[src/rtl/poly1305_pkg.sv]
// Shared types and constants for the Poly1305 message feeder and its block packer.
package poly1305_pkg;

  localparam int         BLOCK_BYTES = 16;
  localparam logic [7:0] PAD_BYTE    = 8'h01;

  typedef logic [127:0] block_t;
  typedef logic [127:0] key_t;

  typedef enum logic [2:0] {
    IDLE,
    COLLECT,
    ISSUE,
    WAIT,
    TAG
  } feeder_state_e;

endpackage

[src/rtl/poly1305_block_packer.sv]
// Little-endian byte buffer for one Poly1305 block. The padded view includes the
// byte being written this cycle, so the caller can register a finished block directly.
module poly1305_block_packer
  import poly1305_pkg::*;
(
  input  logic       clk,
  input  logic       rst_ni,
  input  logic       clr,
  input  logic       wr_en,
  input  logic [7:0] wr_data,
  output block_t     m,
  output logic       fb,
  output logic       full
);

  logic [4:0] cnt_reg;
  logic [4:0] cnt_next;
  block_t     buf_reg;
  block_t     buf_next;

  assign cnt_next = cnt_reg + {4'd0, wr_en};
  assign fb       = (cnt_next == 5'(BLOCK_BYTES));
  assign full     = (cnt_reg == 5'(BLOCK_BYTES));

  // Byte gi is written when it is the next free slot; past the data it becomes
  // the 0x01 pad marker and then zeros. A full block passes through unchanged.
  for (genvar gi = 0; gi < BLOCK_BYTES; gi++) begin : g_byte
    assign buf_next[8*gi +: 8] = (wr_en && cnt_reg == 5'(gi)) ? wr_data : buf_reg[8*gi +: 8];
    assign m[8*gi +: 8] = (5'(gi) < cnt_next)  ? buf_next[8*gi +: 8] :
                          (5'(gi) == cnt_next) ? PAD_BYTE : 8'h00;
  end

  always_ff @(posedge clk or negedge rst_ni) begin
    if (!rst_ni) begin
      cnt_reg <= '0;
      buf_reg <= '0;
    end else if (clr) begin
      cnt_reg <= '0;
      buf_reg <= '0;
    end else if (wr_en) begin
      cnt_reg <= cnt_next;
      buf_reg <= buf_next;
    end
  end

endmodule

[src/rtl/poly1305_msg_feeder.sv]
// Feeds a byte-serial message to a Poly1305 block core as padded 16-byte blocks
// with a ld/rdy handshake, then presents the core's tag on a valid/ready port.
module poly1305_msg_feeder
  import poly1305_pkg::*;
#(
  parameter int BLOCK_BYTES = 16
) (
  input  logic         clk,
  input  logic         rst_ni,
  input  logic         key_valid,
  output logic         key_ready,
  input  logic [127:0] key_r,
  input  logic [127:0] key_s,
  input  logic         in_valid,
  output logic         in_ready,
  input  logic [7:0]   in_data,
  input  logic         in_last,
  output logic [127:0] core_r,
  output logic [127:0] core_s,
  output logic [127:0] core_m,
  output logic         core_fb,
  output logic         core_ld,
  output logic         core_first,
  input  logic [127:0] core_p,
  input  logic         core_rdy,
  output logic         tag_valid,
  input  logic         tag_ready,
  output logic [127:0] tag,
  output logic         busy
);

  if (BLOCK_BYTES != 16) begin : g_bad_block_bytes
    $error("poly1305_msg_feeder: BLOCK_BYTES must be 16");
  end

  feeder_state_e state_reg, state_next;
  key_t          core_r_reg, core_s_reg;
  block_t        core_m_reg;
  logic          core_fb_reg;
  logic          first_flag_reg;
  logic          last_flag_reg;
  logic          tag_valid_reg;
  block_t        tag_reg;

  block_t pk_m;
  logic   pk_fb;
  logic   pk_full;
  logic   pk_clr;
  logic   pk_wr;
  logic   block_done;

  assign pk_wr      = in_valid & in_ready;
  assign block_done = pk_wr & (pk_fb | in_last);

  poly1305_block_packer u_packer (
    .clk     (clk),
    .rst_ni  (rst_ni),
    .clr     (pk_clr),
    .wr_en   (pk_wr),
    .wr_data (in_data),
    .m       (pk_m),
    .fb      (pk_fb),
    .full    (pk_full)
  );

  always_ff @(posedge clk or negedge rst_ni) begin
    if (!rst_ni) begin
      state_reg <= IDLE;
    end else begin
      state_reg <= state_next;
    end
  end

  always_comb begin
    state_next = state_reg;
    key_ready  = 1'b0;
    in_ready   = 1'b0;
    core_ld    = 1'b0;
    pk_clr     = 1'b0;
    case (state_reg)
      IDLE: begin
        key_ready = 1'b1;
        if (key_valid) begin
          pk_clr     = 1'b1;
          state_next = COLLECT;
        end
      end
      COLLECT: begin
        in_ready = ~pk_full;
        if (in_valid && !pk_full && (pk_fb || in_last)) begin
          state_next = ISSUE;
        end
      end
      ISSUE: begin
        core_ld    = 1'b1;
        state_next = WAIT;
      end
      WAIT: begin
        if (core_rdy) begin
          if (last_flag_reg) begin
            state_next = TAG;
          end else begin
            pk_clr     = 1'b1;
            state_next = COLLECT;
          end
        end
      end
      TAG: begin
        if (tag_ready) begin
          state_next = IDLE;
        end
      end
      default: state_next = IDLE;
    endcase
  end

  // Block, flags and tag registers; core_m/fb/first hold from ISSUE until rdy.
  always_ff @(posedge clk or negedge rst_ni) begin
    if (!rst_ni) begin
      core_r_reg     <= '0;
      core_s_reg     <= '0;
      core_m_reg     <= '0;
      core_fb_reg    <= 1'b0;
      first_flag_reg <= 1'b0;
      last_flag_reg  <= 1'b0;
      tag_valid_reg  <= 1'b0;
      tag_reg        <= '0;
    end else begin
      if (state_reg == IDLE && key_valid) begin
        core_r_reg     <= key_r;
        core_s_reg     <= key_s;
        first_flag_reg <= 1'b1;
      end
      if (state_reg == COLLECT && block_done) begin
        last_flag_reg <= in_last;
        core_m_reg    <= pk_m;
        core_fb_reg   <= pk_fb;
      end
      if (state_reg == WAIT && core_rdy) begin
        first_flag_reg <= 1'b0;
        if (last_flag_reg) begin
          tag_reg       <= core_p;
          tag_valid_reg <= 1'b1;
        end
      end
      if (state_reg == TAG && tag_ready) begin
        tag_valid_reg <= 1'b0;
      end
    end
  end

  assign core_r     = core_r_reg;
  assign core_s     = core_s_reg;
  assign core_m     = core_m_reg;
  assign core_fb    = core_fb_reg;
  assign core_first = first_flag_reg;
  assign tag_valid  = tag_valid_reg;
  assign tag        = tag_reg;
  assign busy       = (state_reg != IDLE);

endmodule
[config.mk]
export PLATFORM = ihp-sg13g2
export DESIGN_NAME = poly1305_msg_feeder
export DESIGN_NICKNAME = d
export VERILOG_FILES = /design/src/rtl/poly1305_pkg.sv /design/src/rtl/poly1305_block_packer.sv /design/src/rtl/poly1305_msg_feeder.sv
export SDC_FILE = /design/constraint.sdc
export NUM_CORES = 1
export LEC_CHECK = 0
export BUFFER_PORTS_ARGS = -buffer_cell sg13g2_buf_1
export CORE_MARGIN = 30
export CORE_UTILIZATION = 56
export DETAILED_ROUTE_END_ITERATION = 6
export PLACE_DENSITY_LB_ADDON = 0.05
export SLEW_MARGIN = 10
export SYNTH_ARGS = -nofsm -noshare
export SYNTH_HDL_FRONTEND = slang
export SYNTH_SLANG_ARGS = --single-unit
[constraint.sdc]
create_clock -name clk -period 3.8 [get_ports clk]
set_clock_uncertainty 0.15 [all_clocks]
set_input_delay 0.95 -clock clk [delete_from_list [all_inputs] [get_ports clk]]
set_output_delay 0.95 -clock clk [all_outputs]
set_load 0.01 [all_outputs]
==> implementation parameters <==
Parameter                              Value

Drt
  Length of the first detailed-routing pass in iterations ... 4
  Vias ... 22.18k
  Number of remaining DRC errors ... 0
  Total detailed-routing wirelength ... 149.2 mm
  Number of DRC markers after the initial detailed-route iteration ... 1421
  WL per Instance ... 43.13 microns
  Number of nets still failing antenna checks after routing ... 0
  Via density per instance ... 6.413

Floorplanning
  Die width ... 362.7 microns
  Std cell rows ... 80
  Top-level port count ... 918
  Core footprint ... 0.09145 sq mm
  Die footprint ... 0.1315 sq mm
  Starting density of the core ... 56.11%
  Count of inserted tapcells ... 0
  Vert. Die Dim ... 362.7 microns

Synthesis
  Flip-flop and latch count after synthesis ... 652
  Sequential element share of the synthesized area ... 62.25%
  Synth top area share ... 62.25%
  Top cells by count, synth ... 652 x dfrbpq_1, 475 x mux2_1, 263 x o21ai_1, 221 x nand2_1, 170 x inv_1
  Cell area after technology mapping ... 0.05131 sq mm
  Primary flip-flop cell chosen by synthesis mapping ... dfrbpq_1
  Synth warn ... 1
  Per-instance average area after synthesis ... 22.08 sq um
  Post-Synthesis Net Count ... 2723
  Cell type contributing the most total cell area after synthesis ... dfrbpq_1
  Dominant cells by area after synthesis ... dfrbpq_1 62%, mux2_1 17%, o21ai_1 4.7%, nand2_1 3.1%, inv_1 1.8%
  Most frequent cell after synthesis ... dfrbpq_1
  Post-synth cell types ... 34
  Post-synthesis cell count ... 2324

Layout
  Area Overhead vs Synth ... 22.77%
  Final non-filler cell total ... 3459
  Fill cell count ... 3995
  Layout net count ... 3841
  Fraction of layout cells with a size suffix above 1 ... 4.139%

Timing
  Final-layout setup total negative slack ... 0 ps
  Share of the cycle needed by the critical path after routing ... 68.03%
  Highest clock rate ... 0.3868 GHz
  Normalized max-slew margin ... 73.29%
  Final Critical Period ... 2585 ps
  Fin worst setup slack ... 1215 ps
  Slew at the pin closest to its max-slew limit ... 669.6 ps
  Final hold violations ... 0
  Final count of negative-setup-slack endpoints ... 0
  Unrepaired setup endpoints after global routing ... no
  Number of max-fanout violations in the final report ... 1
  Final Max Tran Viols ... 0

Clocking
  CTS sink cnt ... 652
  Buffers inserted during post-CTS setup optimization ... 0
  Clock tree from TritonCTS ... done
  Total CTS buffers ... 99
  Number of resized instances in the post-cts repair step ... 0
  H-Tree Level Count ... 4
  Buffer depth of the longest clock path ... 3
  Post-CTS Hold Buffers ... 0
  Clock Root Buffer ... buf_16
  Insertion delay to the later sink of the worst-skew pair ... 340 ps
  Clock slew at reported path FFs ... 30 ps

Placed design
  Post-placement worst setup slack ... 1000 ps
  Detailed placer's ending HPWL ... 124.3 mm
  Instance count after placement with tap cells included ... 3341
  Final weighted congestion of routability-driven global placement ... 0.6959
  IO buf count ... 917

GRT
  Number of global-route vias before repair ... 23.34k
  Total grt overflow ... 0
  Number of antenna violations at the first check in global routing ... 4
  Total Routing Usage GR ... 14.29%
  Largest net degree at the start of global routing ... 17
  First-pass GRT wire length ... 206.2 mm

Worst setup path
  Register-to-register setup slack ... 1490 ps
  Endpoint of the lowest-slack register-to-register path ... u_packer.buf_reg[63]$_DFFE_PN0P_
  R2R cell count ... 8
  Kind of critical path ... flop to output pin
  Endpoint class of the critical path ... output pin
  CP Data Arrival Time ... 1490 ps
  Top fanout value on the critical path ... 8
  Required arrival time at the worst endpoint ... 2700 ps
  FF-to-FF Start ... u_packer.cnt_reg[0]$_DFFE_PN0P_
  Worst Setup Start Kind ... flop

Min path
  Hold path cells ... 2
  Endpoint, Worst Hold ... core_m[11]$_DFFE_PN0P_
  Class of the tightest hold or removal check ... flop to flop
  Min-delay src ... core_m[11]$_DFFE_PN0P_

Pwr
  Power per Cell Area ... 427.0 mW/mm^2
  Worst IR Drop VDD ... 7.190 mV
  Total leakage power ... 2262 nW

Outcome
  Run status ... complete, but fails checks
  Violated checks ... fanout limit

Flow run
  Total of max-cap violations ... 0
==> metal layers <==
metal / track usage [%] / up-vias / routed length (microns)
Metal1: - / 10650 / -
Metal2: 33.15 / 10936 / 74090
Metal3: 23.62 / 564 / 68830
Metal4: 0.7914 / 32 / 4968
Metal5: 0.5154 / - / 1304
==> power breakdown <==
group / total [mW] / switching [mW] / internal [mW]
logic: 6.39 / 3.58 / 2.81
clock network: 6.41 / 2.09 / 4.31
registers: 14.1 / 0.973 / 13.1
==> worst max-delay path by stage <==
| stage | start | to | slack (ps) | depth (start not counted) |
|---|---|---|---|---|
| floorplan | in_valid | core_m[69]$_DFFE_PN0P_ | 1610 | 10 |
| detailed placement | in_valid | core_m[114]$_DFFE_PN0P_ | 1000 | 11 |
| global route | u_packer.cnt_reg[0]$_DFFE_PN0P_ | in_ready | 1110 | 5 |
| global placement | in_valid | core_m[86]$_DFFE_PN0P_ | 1040 | 7 |
| finish | u_packer.cnt_reg[0]$_DFFE_PN0P_ | in_ready | 1210 | 5 |
| CTS | u_packer.cnt_reg[0]$_DFFE_PN0P_ | in_ready | 1190 | 5 |
==> worst max-delay path: stages, from the launching register on <==
cell and delay (ps):
dfrbpq_1 240, buf_1 170, nor4_2 230, nand2_1 240, and3_1 140, buf_1 130
==> per-stage QoR <==
step                power (mW)  util, %  hold WS [ps]  cell area, sq um
detailed placement       20.51    63.24         126.3             57830
global placement         20.38    63.24         121.4             57830
CTS                      26.92    68.86         132.3             62970
floorplan                17.70        -         114.7             51310
global route             27.80    68.88         142.8             62990
finish                   26.90    68.88         127.7             62990
==> layout make-up <==
cell class | instances | area (sq um) | share of cell area, %
Antenna cell | 4 | 21.77 | 0.03457
Clock inverter | 1 | 10.89 | 0.01728
Sequential cell | 652 | 31940 | 50.71
Multi-Input combinational cell | 1292 | 15970 | 25.36
Clock buffer | 113 | 5126 | 8.137
Timing Repair Buffer | 1227 | 8994 | 14.28
Inverter | 170 | 925.3 | 1.469
==> cell usage in the layout, fill, tap and decap left out, types with 19 or more instances in the layout <==
cell | Yosys | layout
buf_1 | 53 | 1211
dfrbpq_1 | 652 | 652
mux2_1 | 475 | 475
o21ai_1 | 263 | 263
nand2_1 | 221 | 221
inv_1 | 170 | 170
buf_16 | 1 | 113
a21oi_1 | 53 | 53
and2_1 | 46 | 46
nor2_1 | 36 | 36
a21o_1 | 35 | 35
nand3_1 | 23 | 23
a22oi_1 | 23 | 23
nor4_1 | 22 | 22
nor3_1 | 19 | 19
nand4_1 | 19 | 19
==> cell families after synthesis <==
| group | synth area share [%] |
|---|---|
| flip-flops | 62.25 |
| AND/OR/NAND/NOR | 7.080 |
| XOR/XNOR | 0.05658 |
| AO/OA/AOI/OAI | 7.195 |
| buffers and inverters | 6.617 |
| multiplexers | 16.80 |
Power figures use the tool's default switching activity.
